### src/rtl/fgyrus_res_reader.sv
`default_nettype none
// ============================================================================
// Module      : fgyrus_res_reader
// Description : Reads one frame of FFT result bins from the FFT Res RAM in
//               ascending address order. Streams the bins out through a
//               2-entry valid/ready buffer and tracks the peak bin of the frame.
// Revision    : 1.0 - initial release
// ============================================================================
module fgyrus_res_reader #(
    parameter int P_32B_W              = 32,
    parameter int P_FFT_RES_RAM_ADDR_W = 7,
    parameter int P_NUM_BINS           = 128
) (
    input  logic                            clk_ir,
    input  logic                            rst_ih,
    input  logic                            start_ih,
    output logic [P_FFT_RES_RAM_ADDR_W-1:0] fft_res_rd_addr_od,
    output logic                            fft_res_rd_en_oh,
    input  logic [P_32B_W-1:0]              fft_res_rd_data_id,
    output logic [P_32B_W-1:0]              bin_data_od,
    output logic [P_FFT_RES_RAM_ADDR_W-1:0] bin_idx_od,
    output logic                            bin_valid_oh,
    input  logic                            bin_ready_ih,
    output logic                            bin_last_oh,
    output logic                            busy_oh,
    output logic                            done_oh,
    output logic [P_FFT_RES_RAM_ADDR_W-1:0] peak_idx_od,
    output logic [P_32B_W-1:0]              peak_val_od
);

    localparam int AW = P_FFT_RES_RAM_ADDR_W;
    localparam int DW = P_32B_W;
    localparam logic [AW-1:0] LAST_IDX = AW'(P_NUM_BINS - 1);

    typedef enum logic [1:0] {
        ST_IDLE  = 2'd0,
        ST_READ  = 2'd1,
        ST_DRAIN = 2'd2
    } state_t;

    state_t          state;
    logic [AW-1:0]   issue_ptr;   // address of the next read to issue
    logic [AW-1:0]   last_addr;   // last address actually issued
    logic            pend;        // a read was issued last cycle; its data is on the bus now
    logic [AW-1:0]   pend_idx;    // bin index of the data on the bus

    logic [DW-1:0]   fifo_data [2];
    logic [AW-1:0]   fifo_idx  [2];
    logic [1:0]      fifo_last;
    logic            wr_ptr;
    logic            rd_ptr;
    logic [1:0]      fifo_count;

    logic [DW-1:0]   run_val;
    logic [AW-1:0]   run_idx;

    logic            pop;
    logic            push;
    logic            issue;
    logic [2:0]      committed;
    logic            head_last;
    logic            head_gt;

    // Read issue is decided combinationally so this cycle's pop frees a slot
    // immediately; that is what allows one bin per cycle with a 2-deep buffer.
    always_comb begin
        pop       = (fifo_count != 2'd0) && bin_ready_ih;
        push      = pend;
        committed = {1'b0, fifo_count} + {2'b00, pend} - {2'b00, pop};
        issue     = (state == ST_READ) && (committed < 3'd2);
        head_last = fifo_last[rd_ptr];
        head_gt   = fifo_data[rd_ptr] > run_val;
    end

    assign fft_res_rd_en_oh   = issue;
    assign fft_res_rd_addr_od = issue ? issue_ptr : last_addr;

    // Outputs are forced to zero when empty so stale entries never show.
    assign bin_valid_oh = (fifo_count != 2'd0);
    assign bin_data_od  = bin_valid_oh ? fifo_data[rd_ptr] : '0;
    assign bin_idx_od   = bin_valid_oh ? fifo_idx[rd_ptr]  : '0;
    assign bin_last_oh  = bin_valid_oh & head_last;
    assign busy_oh      = (state != ST_IDLE);

    // Frame control: read sequencing, in-flight tracking and done pulse.
    always_ff @(posedge clk_ir) begin
        if (rst_ih) begin
            state     <= ST_IDLE;
            issue_ptr <= '0;
            last_addr <= '0;
            pend      <= 1'b0;
            pend_idx  <= '0;
            done_oh   <= 1'b0;
        end else begin
            done_oh <= 1'b0;
            pend    <= issue;
            if (issue) begin
                pend_idx  <= issue_ptr;
                last_addr <= issue_ptr;
            end
            case (state)
                ST_IDLE: begin
                    if (start_ih) begin
                        state     <= ST_READ;
                        issue_ptr <= '0;
                    end
                end
                ST_READ: begin
                    if (issue) begin
                        if (issue_ptr == LAST_IDX) begin
                            state <= ST_DRAIN;
                        end else begin
                            issue_ptr <= issue_ptr + 1'b1;
                        end
                    end
                end
                ST_DRAIN: begin
                    if (pop && head_last) begin
                        state   <= ST_IDLE;
                        done_oh <= 1'b1;
                    end
                end
                default: state <= ST_IDLE;
            endcase
        end
    end

    // Two-entry output buffer; RAM data is captured the cycle after its read.
    always_ff @(posedge clk_ir) begin
        if (rst_ih) begin
            wr_ptr     <= 1'b0;
            rd_ptr     <= 1'b0;
            fifo_count <= 2'd0;
            fifo_last  <= 2'b00;
        end else begin
            if (push) begin
                fifo_data[wr_ptr] <= fft_res_rd_data_id;
                fifo_idx[wr_ptr]  <= pend_idx;
                fifo_last[wr_ptr] <= (pend_idx == LAST_IDX);
                wr_ptr            <= ~wr_ptr;
            end
            if (pop) begin
                rd_ptr <= ~rd_ptr;
            end
            fifo_count <= fifo_count + {1'b0, push} - {1'b0, pop};
        end
    end

    // Peak tracking over transferred bins; published only with done.
    always_ff @(posedge clk_ir) begin
        if (rst_ih) begin
            run_val     <= '0;
            run_idx     <= '0;
            peak_val_od <= '0;
            peak_idx_od <= '0;
        end else if ((state == ST_IDLE) && start_ih) begin
            run_val <= '0;
            run_idx <= '0;
        end else if (pop) begin
            // Strictly greater replaces, so ties keep the earlier (lower) index.
            if (head_gt) begin
                run_val <= fifo_data[rd_ptr];
                run_idx <= fifo_idx[rd_ptr];
            end
            if (head_last) begin
                peak_val_od <= head_gt ? fifo_data[rd_ptr] : run_val;
                peak_idx_od <= head_gt ? fifo_idx[rd_ptr]  : run_idx;
            end
        end
    end

endmodule
`default_nettype wire

### config.mk
export PLATFORM = ihp-sg13g2
export DESIGN_NAME = fgyrus_res_reader
export DESIGN_NICKNAME = d
export VERILOG_FILES = /design/src/rtl/fgyrus_res_reader.sv
export SDC_FILE = /design/constraint.sdc
export NUM_CORES = 1
export LEC_CHECK = 0
export ABC_AREA = 1
export BUFFER_PORTS_ARGS = -buffer_cell sg13g2_buf_2
export CORE_MARGIN = 30
export CORE_UTILIZATION = 46
export CTS_BUF_LIST = sg13g2_buf_4 sg13g2_buf_8
export DETAILED_ROUTE_END_ITERATION = 10
export GPL_ROUTABILITY_DRIVEN = 0
export PLACE_DENSITY = 0.67
export SYNTH_ARGS = -nofsm -noshare
export SYNTH_HDL_FRONTEND = slang
export SYNTH_SLANG_ARGS = --single-unit
### constraint.sdc
create_clock -name clk_ir -period 3.3 [get_ports clk_ir]
set_input_delay 0.165 -clock clk_ir [delete_from_list [all_inputs] [get_ports clk_ir]]
set_output_delay 0.165 -clock clk_ir [all_outputs]
set_load 0.05 [all_outputs]
==> reports/results.ini, run 1 <==
[global_routing]
grt_start_max_net_pins = 17
overflow = 0
grt_pass1_wl_mm = 59.0
grt_use_total_pct = 7.64
grt_pass1_vias = 8869
antenna_found_initial = 0

[floorplanning]
die_x_um = 258
io_pins = 126
die_area_mm2 = 0.0667
core-area_mm2 = 0.0389
die_y_um = 258
well_tap_count = 0
start_util_pct = 46.5
row_count = 52

[sta]
rsz0062_at_grt = no
drv_fanout = 1
tightest_slew_ns = 0.385
max_clock_freq_mhz = 376
fin_tns_setup_ns = 0
setup_slack_ns = 0.642
fin_skew_ns = 0.00637
hold_viol_final = 0
min_period_ns = 2.66
setup_viol = 0
drv_slew = 0
min_period_over_period_pct = 80.6
slew_headroom_pct = 84.6

[yosys]
syn_avg_cell_area_um2 = 14.9
syn_area_mm2 = 0.0181
yosysTopAreaCell = dfrbpq_1
ys_seq_elements = 188
syn_inst = 1215
synthTopCellsByArea = dfrbpq_1 51%, nand2_1 10%, o21ai_1 9.6%, inv_1 4.2%, a21oi_1 4.0%
synth_cell_types = 27
yosysWarnings = 1
synth_top_area_share_pct = 50.9
synth_seq_area_share_pct = 50.9

[setup_path]
critPathTopFamily = buffers and inverters
startpoint_type = flop
worst_path_max_delay_cell = dfrbpq_1
worstSetupPathType = flop to flop
cp_max_fo = 8
worstPathArrival_ns = 2.84
slowest_delay_ns = 0.35
crit_buf_inv = 6
timing.critical_path.cells = buf_1, buf_1, buf_1, o21ai_1, a22oi_1, nand2_1, nand2b_1, nor2_2, nand4_1, buf_1, buf_1, buf_1, nand3_1, nand2_1, a21oi_1
critical_path.endpoint_type = flop
critPathMostFrequentCell = buf_1
cp_data_required_time_ns = 3.48

[power_and_ir_drop]
p_leak_nw = 1170
ir_worst_vdd_uv = 29400
fin_total_pwr_mw = 6.77
power_density_mw_per_mm2 = 315

[detailed_routing]
wl_metal2_mm = 21.4
wl_per_cell_um = 24.0
drc = 0
wirelength_mm = 38.4
wl_metal3_mm = 16.1
via_count = 8694
dr.first_iter.drc_count = 399
vias_per_cell = 5.42
drt_pass1_iterations = 4
highest_layer = Metal4
wl_metal4_um = 972
final_antenna_net_count = 0

[clock_network]
cts_max_path_buffers = 3
clock_latency_ns = 0.31
cts-resized-gates = 0
htree_levels = 5
cts.sinks = 188
cts_root_buf = buf_8
clk_pin_slew_ns = 0.03
cts_buffers = 49
cts_tree = done
cts_hold_buffers = 0
postCtsSetupBuffers = 0

[final_layout]
area_growth_pct = 19.0
antennaDiodeCount = 0
multi_input_area_mm2 = 0.00710
fin_util_pct = 55.4
drive_above_1_share_pct = 17.3
fillCellCount = 2293
seq_area_mm2 = 0.00921
nets = 1638

[hold_path]
hold_path.class = input pin to flop

[placed_design]
place_ws_ns = 0.668
io_buffers = 125
dp_hpwl_mm = 31.2

[run_status]
status = finished with violations
violations = fanout limit

[flow_run]
drv_cap = 0

## per-stage QoR
| stage | area [um^2] | hold slack (ns) | cells |
|---|---|---|---|
| final | 21500 | 0.0465 | 1604 |
| after global routing | 21500 | 0.0275 | 1604 |
| after CTS | 21500 | 0.0242 | 1604 |
| after detailed placement | 20300 | 0.280 | 1551 |
| after global placement | 20300 | 0.278 | 1551 |
| after floorplan | 19400 | 0.266 | 1402 |
## worst register-to-register path: stages, from the launching register on
cell,delay (ns)
dfrbpq_1,0.35
buf_1,0.19
buf_1,0.19
buf_1,0.21
o21ai_1,0.18
a22oi_1,0.15
nand2_1,0.07
nand2b_1,0.11
nor2_2,0.10
nand4_1,0.17
buf_1,0.18
buf_1,0.18
buf_1,0.18
nand3_1,0.07
nand2_1,0.10
a21oi_1,0.09
## worst paths after layout
kind | start | endpoint | slack [ns] | cells past startpoint
worst max-delay path | flop | peak_val_od[1] | 0.64 | 15
worst min-delay path | fft_res_rd_data_id[13] | fifo_data[1][13] | 0.05 | 3
worst max register to register | flop | peak_val_od[1] | 0.64 | 15
worst min register to register | fifo_data[0][20] | fifo_data[0][20] | 0.29 | 2
## synthesized netlist by cell type
master / instances
inv_1: 140
nor2_1: 81
dfrbpq_1: 188
nand4_1: 5
a21oi_2: 42
buf_2: 4
nand2_2: 46
a22oi_1: 8
buf_4: 4
buf_16: 6
nor4_1: 3
a21o_1: 1
nand2_1: 254
and2_1: 2
inv_16: 1
xnor2_1: 3
a21oi_1: 79
buf_8: 9
buf_1: 52
nor2_2: 7
tiehi: 1
inv_2: 2
nand2b_1: 19
o21ai_1: 191
nand3_1: 47
nor2b_1: 12
nor3_1: 8
## cell families (layout without fill, tap and decap cells)
group | count (synthesis) | count (layout) | share of synthesized area, %
simple gates | 484 | 484 | 21.5
compound gates | 321 | 321 | 17.5
buf+inv | 218 | 420 | 9.77
flops | 188 | 188 | 50.9
xor+xnor | 3 | 3 | 0.241
other cells | 1 | 188 | 0.0401
## registers in the layout, indices dropped and copies added (netlist names), named ones only
register     flops
state            2
fifo_count       2
peak_val_od     32
pend_idx         7
wr_ptr           1
peak_idx_od      7
fifo_last        2
rd_ptr           1
fifo_data       64
run_idx          7
fifo_idx        14
done_oh          1
pend             1
issue_ptr        7
last_addr        7
run_val         32
## layout make-up
cell class / count / area share, %
Sequential cell: 188 / 42.8
Multi-Input combinational cell: 808 / 33.0
Timing Repair Buffer: 224 / 8.65
Tie cell: 188 / 6.34
Clock buffer: 49 / 5.37
Inverter: 143 / 3.77
Clock inverter: 4 / 0.101
## cell usage in the layout (no fill, tap or decap)
| cell | n |
|---|---|
| a21oi_1 | 79 |
| a21o_1 | 1 |
| nor2_1 | 81 |
| a21oi_2 | 42 |
| nor2b_1 | 12 |
| nand2_2 | 46 |
| nor2_2 | 7 |
| nor3_1 | 8 |
| nand3_1 | 47 |
| inv_16 | 1 |
| inv_1 | 144 |
| xnor2_1 | 3 |
| tiehi | 188 |
| nand2_1 | 254 |
| nand4_1 | 5 |
| o21ai_1 | 191 |
| and2_1 | 2 |
| buf_8 | 49 |
| buf_1 | 94 |
| a22oi_1 | 8 |
| inv_2 | 2 |
| nor4_1 | 3 |
| nand2b_1 | 19 |
| buf_2 | 130 |
| dfrbpq_1 | 188 |
## where the power goes
group	total, mW	internal (mW)	switching, mW
Sequential	3.55	3.45	0.106
Combinational	1.47	0.454	1.01
Clock	1.75	1.09	0.655
Total	6.77	4.99	1.78
## metal layers
metal | GRT usage (%) | vias up
Metal1 | - | 4639
Metal2 | 19.6 | 3885
Metal4 | 0.241 | 0
Metal5 | 0 | -
Metal3 | 11.6 | 170
Note: power is estimated with default switching activity, not from simulation.
==> inputs of run 2 (changes only) <==
--- a/config.mk
+++ b/config.mk
@@ -12,7 +12,7 @@
 export CTS_BUF_LIST = sg13g2_buf_4 sg13g2_buf_8
 export DETAILED_ROUTE_END_ITERATION = 10
 export GPL_ROUTABILITY_DRIVEN = 0
-export PLACE_DENSITY = 0.67
+export PLACE_DENSITY = 0.69
 export SYNTH_ARGS = -nofsm -noshare
 export SYNTH_HDL_FRONTEND = slang
 export SYNTH_SLANG_ARGS = --single-unit
==> constraint.sdc (replaced) <==
create_clock -name clk_ir -period 2.4 [get_ports clk_ir]
set_input_delay 0.12 -clock clk_ir [delete_from_list [all_inputs] [get_ports clk_ir]]
set_output_delay 0.12 -clock clk_ir [all_outputs]
set_load 0.05 [all_outputs]
==> reports/results.ini, run 2 (synthesis gave the netlist of run 1 again) <==
[final_layout]
top_regs = fifo_data x64, peak_val_od x32, run_val x32  ; unchanged
top_register = fifo_data  ; unchanged
antennaDiodeCount = 0  ; unchanged
fillCellCount = 2231  ; was 2293
multi_input_area_mm2 = 0.00710  ; about the same
seq_area_mm2 = 0.00921  ; about the same
drive_above_1_share_pct = 17.6  ; was 17.3%
final_cell_mix = 254 x nand2_1, 191 x o21ai_1, 188 x tiehi  ; was 254 x nand2_1, 191 x o21ai_1, 188 x dfrbpq_1, 188 x tiehi, 144 x inv_1
nets = 1678  ; was 1638
area_growth_pct = 22.0  ; was 19.0%
largest_reg_flops = 64  ; unchanged
final_common_cell = nand2_1  ; unchanged

[detailed_routing]
via_count = 8732  ; was 8694
drt_pass1_iterations = 4  ; unchanged
dr.first_iter.drc_count = 520  ; was 399
wl_per_cell_um = 23.7  ; was 24.0 um
vias_per_cell = 5.31  ; was 5.42
wl_metal4_mm = 1.15  ; was 972 um
drc = 0  ; unchanged
wirelength_mm = 39.0  ; was 38.4 mm
wl_metal3_mm = 16.4  ; was 16.1 mm
wl_metal2_mm = 21.4  ; about the same
final_antenna_net_count = 0  ; unchanged

[setup_path]
reg2reg_slack_ns = 0.21  ; was 0.64 ns
critical_path.endpoint_type = flop  ; unchanged
cp_max_fo = 8  ; unchanged
worstSetupPathType = flop to flop  ; unchanged
worstPathArrival_ns = 2.37  ; was 2.84 ns
startpoint_type = flop  ; unchanged
cp_data_required_time_ns = 2.58  ; was 3.48 ns

[sta]
drv_fanout = 1  ; unchanged
tightest_slew_ns = 0.279  ; was 0.385 ns
hold_ws_ns = 0.0223  ; was 0.0465 ns
rsz0062_at_grt = no  ; unchanged
setup_viol = 0  ; unchanged
fin_tns_setup_ns = 0  ; unchanged
max_clock_freq_mhz = 457  ; was 376 MHz
min_period_ns = 2.19  ; was 2.66 ns
drv_slew = 0  ; unchanged
min_period_over_period_pct = 91.1  ; was 80.6%
fin_skew_ns = 0.00776  ; was 0.00637 ns
hold_viol_final = 0  ; unchanged
slew_headroom_pct = 88.9  ; was 84.6%

[clock_network]
clock_latency_ns = 0.31  ; about the same
cts_max_path_buffers = 3  ; unchanged
cts.sinks = 188  ; unchanged
cts_buffers = 49  ; unchanged
cts_root_buf = buf_8  ; unchanged
htree_levels = 5  ; unchanged
clk_pin_slew_ns = 0.03  ; about the same
cts_tree = done  ; unchanged

[hold_path]
hold_path.class = input pin to flop  ; unchanged

[run_status]
violations = fanout limit  ; unchanged
status = finished with violations  ; unchanged

[floorplanning]
start_util_pct = 46.5  ; unchanged
row_count = 52  ; unchanged
die_x_um = 258  ; unchanged
die_area_mm2 = 0.0667  ; unchanged
io_pins = 126  ; unchanged
core-area_mm2 = 0.0389  ; unchanged
die_y_um = 258  ; unchanged
well_tap_count = 0  ; unchanged

[power_and_ir_drop]
fin_total_pwr_mw = 9.35  ; was 6.77 mW
power_density_mw_per_mm2 = 424  ; was 315 mW/mm^2
ir_worst_vdd_uv = 12700  ; was 29400 uV
p_leak_nw = 1150  ; was 1170 nW

[global_routing]
grt_pass1_wl_mm = 59.3  ; was 59.0 mm
antenna_found_initial = 0  ; unchanged
grt_start_max_net_pins = 17  ; unchanged
overflow = 0  ; unchanged
grt_pass1_vias = 8829  ; was 8869
grt_use_total_pct = 7.69  ; was 7.64%

[placed_design]
dp_hpwl_mm = 31.3  ; was 31.2 mm
io_buffers = 125  ; unchanged

[flow_run]
drv_cap = 0  ; unchanged

## run 2: layout make-up
cell class	instances	area share, %
inverters	143	3.68
multi-input cells	808	32.2
clock inverters	4	0.0987
flip-flops and latches	188	41.7
repair buffers	264	10.9
clock buffers	49	5.24
tie cells	188	6.18
## run 2: what timing repair did
action	in CTS	in global routing
endpoints found under the hold margin	35	4
gates cloned	0	0
hold buffers	20	2
pin swaps	0	3
endpoints found under the setup margin	2	80
setup buffers	0	4
resized for setup	1	6
## run 2: power by group
part | switching [mW] | internal (mW)
Combinational | 1.39 | 0.681
Clock | 0.914 | 1.50
Sequential | 0.130 | 4.74
Total | 2.43 | 6.92
## run 2: final timing paths
path / startpoint / endpoint / cells past startpoint
worst max-delay path: flop / peak_val_od[14] / 18
worst min-delay path: fft_res_rd_data_id[19] / fifo_data[0][19] / 3
worst max register to register: flop / peak_val_od[14] / 18
worst min register to register: fifo_idx[1][5] / fifo_idx[1][5] / 2
## run 2: critical path: stages, from the launching register on
cell and delay, ns:
dfrbpq_2 0.26, buf_1 0.18, buf_2 0.14, nand2_1 0.09, nand3_1 0.08, nand3_1 0.10, nor2_2 0.09, nand4_1 0.21
nor2_2 0.10, nand2_1 0.07, nand2_1 0.04, nand2_1 0.06, nand2_2 0.08, nand2_2 0.12, buf_8 0.12, buf_2 0.12
nand2_1 0.05, nand2_1 0.07, a21oi_1 0.07
## run 2: per-layer routing
metal,part of all wire [%],global-route usage [%]
Metal5,0,0
Metal4,3.0,0.117
Metal3,42,11.7
Metal2,55,19.9
## run 2: stage by stage
stage | instance area [um^2] | worst slack (ns) | utilization, % | std cells
after floorplan | 19400 | 0.509 | - | 1402
after global placement | 20500 | 0.130 | 52.7 | 1565
after detailed placement | 20500 | 0.0854 | 52.7 | 1565
after CTS | 22000 | 0.0655 | 56.6 | 1638
after global routing | 22100 | 0.00454 | 56.8 | 1644
final | 22100 | 0.213 | 56.8 | 1644
==> inputs of run 3 (changes only) <==
==> constraint.sdc (replaced) <==
create_clock -name clk_ir -period 2.4 [get_ports clk_ir]
set_input_delay 0.48 -clock clk_ir [delete_from_list [all_inputs] [get_ports clk_ir]]
set_output_delay 0.48 -clock clk_ir [all_outputs]
set_load 0.05 [all_outputs]
==> reports/results.ini, run 3 (synthesis gave the netlist of run 1 again) <==
[global_routing]
grt_use_total_pct = 7.54  ; was 7.69%
grt_start_max_net_pins = 17  ; unchanged
overflow = 0  ; unchanged
grt_pass1_wl_mm = 58.1  ; was 59.3 mm
antenna_found_initial = 0  ; unchanged
grt_pass1_vias = 8792  ; was 8829

[final_layout]
top_regs = fifo_data x64, peak_val_od x32, run_val x32  ; unchanged
largest_reg_flops = 64  ; unchanged
area_growth_pct = 20.2  ; was 22.0%
top_register = fifo_data  ; unchanged
multi_input_area_mm2 = 0.00710  ; about the same
final_common_cell = nand2_1  ; unchanged
drive_above_1_share_pct = 18.1  ; was 17.6%
fillCellCount = 2240  ; was 2231
seq_area_mm2 = 0.00921  ; unchanged
final_cell_mix = 254 x nand2_1, 191 x o21ai_1, 188 x tiehi  ; unchanged
nets = 1655  ; was 1678
antennaDiodeCount = 0  ; unchanged

[floorplanning]
die_x_um = 258  ; unchanged
die_area_mm2 = 0.0667  ; unchanged
start_util_pct = 46.5  ; unchanged
row_count = 52  ; unchanged
io_pins = 126  ; unchanged
die_y_um = 258  ; unchanged
core-area_mm2 = 0.0389  ; unchanged
well_tap_count = 0  ; unchanged

[setup_path]
critical_path.endpoint_type = flop  ; unchanged
worstSetupPathType = flop to flop  ; unchanged
reg2reg_to = peak_idx_od[6]  ; was peak_val_od[14]
worst_path_max_delay_cell = nor4_1  ; was dfrbpq_2
critPathMostFrequentCell = buf_1  ; was nand2_1
reg2reg_slack_ns = 0.20  ; was 0.21 ns
timing.critical_path.cells = buf_8, buf_1, buf_1, o21ai_1, nand2_1, o21ai_1, nor4_1, nand4_1, buf_1, nand2_2, buf_8, buf_1, nand2_1, nand2_1, a21oi_1  ; was buf_1, buf_2, nand2_1, nand3_1, nand3_1, nor2_2, nand4_1, nor2_2, nand2_1, nand2_1, nand2_1, nand2_2, nand2_2, buf_8, buf_2, nand2_1, nand2_1, a21oi_1
reg2regPathDepth = 15  ; was 18
endpoint = peak_idx_od[6]  ; was peak_val_od[14]
cp_max_fo = 8  ; unchanged
worstPathArrival_ns = 2.38  ; was 2.37 ns
slowest_delay_ns = 0.29  ; was 0.26 ns
startpoint_type = flop  ; unchanged
cp_data_required_time_ns = 2.58  ; about the same

[clock_network]
cts_hold_buffers = 0  ; was 20
cts_buffers = 49  ; unchanged
cts.sinks = 188  ; unchanged
clock_latency_ns = 0.31  ; about the same
cts_max_path_buffers = 3  ; unchanged
cts_root_buf = buf_8  ; unchanged
cts_tree = done  ; unchanged
clk_pin_slew_ns = 0.03  ; about the same
htree_levels = 5  ; unchanged

[flow_run]
drv_cap = 0  ; unchanged

[power_and_ir_drop]
ir_worst_vdd_uv = 8370  ; was 12700 uV
p_leak_nw = 1170  ; was 1150 nW
power_density_mw_per_mm2 = 430  ; was 424 mW/mm^2

[sta]
fin_tns_setup_ns = 0  ; unchanged
min_period_ns = 2.20  ; was 2.19 ns
min_period_over_period_pct = 91.6  ; was 91.1%
setup_slack_ns = 0.202  ; was 0.213 ns
max_clock_freq_mhz = 455  ; was 457 MHz
drv_fanout = 1  ; unchanged
fin_skew_ns = 0.00543  ; was 0.00776 ns
drv_slew = 0  ; unchanged
setup_viol = 0  ; unchanged
slew_headroom_pct = 87.9  ; was 88.9%
rsz0062_at_grt = no  ; unchanged
hold_viol_final = 0  ; unchanged
tightest_slew_ns = 0.302  ; was 0.279 ns

[detailed_routing]
via_count = 8726  ; was 8732
wirelength_mm = 38.3  ; was 39.0 mm
wl_metal2_mm = 21.1  ; was 21.4 mm
wl_per_cell_um = 23.6  ; was 23.7 um
drt_pass1_iterations = 5  ; was 4
drc = 0  ; unchanged
final_antenna_net_count = 0  ; unchanged
dr.first_iter.drc_count = 563  ; was 520
vias_per_cell = 5.38  ; was 5.31
wl_metal3_mm = 16.3  ; was 16.4 mm
wl_metal4_um = 931  ; was 1.15 mm
highest_layer = Metal4  ; unchanged

[placed_design]
place_ws_ns = 0.0401  ; was 0.0854 ns
io_buffers = 125  ; unchanged
dp_hpwl_mm = 31.2  ; was 31.3 mm

[run_status]
violations = fanout limit  ; unchanged
status = finished with violations  ; unchanged

[hold_path]
hold_depth = 2  ; was 3
worstHoldStart = fifo_data[0][28]  ; was fft_res_rd_data_id[19]
hold_path.class = flop to flop  ; was input pin to flop

run 3: critical path: cells and delay by family, from the launching register on:
kind            cells  cell delay [ns]
simple gates        6             0.79
buf+inv             6             0.73
compound gates      3             0.30
flops               1             0.26
run 3: where the power goes:
| group | total [mW] | switching, mW | internal, mW |
|---|---|---|---|
| combinational | 2.06 | 1.38 | 0.679 |
| clock | 2.40 | 0.901 | 1.50 |
| sequential | 4.87 | 0.130 | 4.74 |
run 3: timing repair:
| action | 4_1_cts | 5_1_grt |
|---|---|---|
| endpoints found under the hold margin | 0 | 0 |
| setup endpoints to repair | 0 | 76 |
| gates resized for setup | 0 | 13 |
| setup buffers | 0 | 1 |
run 3: through the flow:
step,cells,util (%),hold WS [ns],instance area [um^2],power (mW)
floorplan,1402,-,0.266,19400,6.49
global placement,1567,52.7,0.277,20500,6.90
detailed placement,1567,52.7,0.279,20500,6.94
CTS,1620,55.8,0.288,21700,9.36
global route,1621,55.9,0.299,21700,9.79
finish,1621,55.9,0.284,21700,9.33
run 3: area by class of cell:
cell class                 instances  area share [%]
sequential                       188            42.4
multi-input combinational        808            32.7
timing repair buffer             241            9.49
tie                              188            6.28
clock buffer                      49            5.32
inverter                         143            3.74
clock inverter                     4           0.100
run 3: per-layer routing:
layer	up-vias	global-route usage, %
Metal1	4671	-
Metal3	173	11.8
Metal5	-	0
Metal2	3882	19.1
Metal4	0	0.0196
run 3: worst min-delay path by stage:
stage and endpoint:
3_5_place_dp fifo_data[0][4], 2_1_floorplan fifo_data[0][0], 3_3_place_gp fifo_idx[1][4], 6_report fifo_data[0][28]
4_1_cts fifo_data[0][4], 5_1_grt fifo_data[1][6]
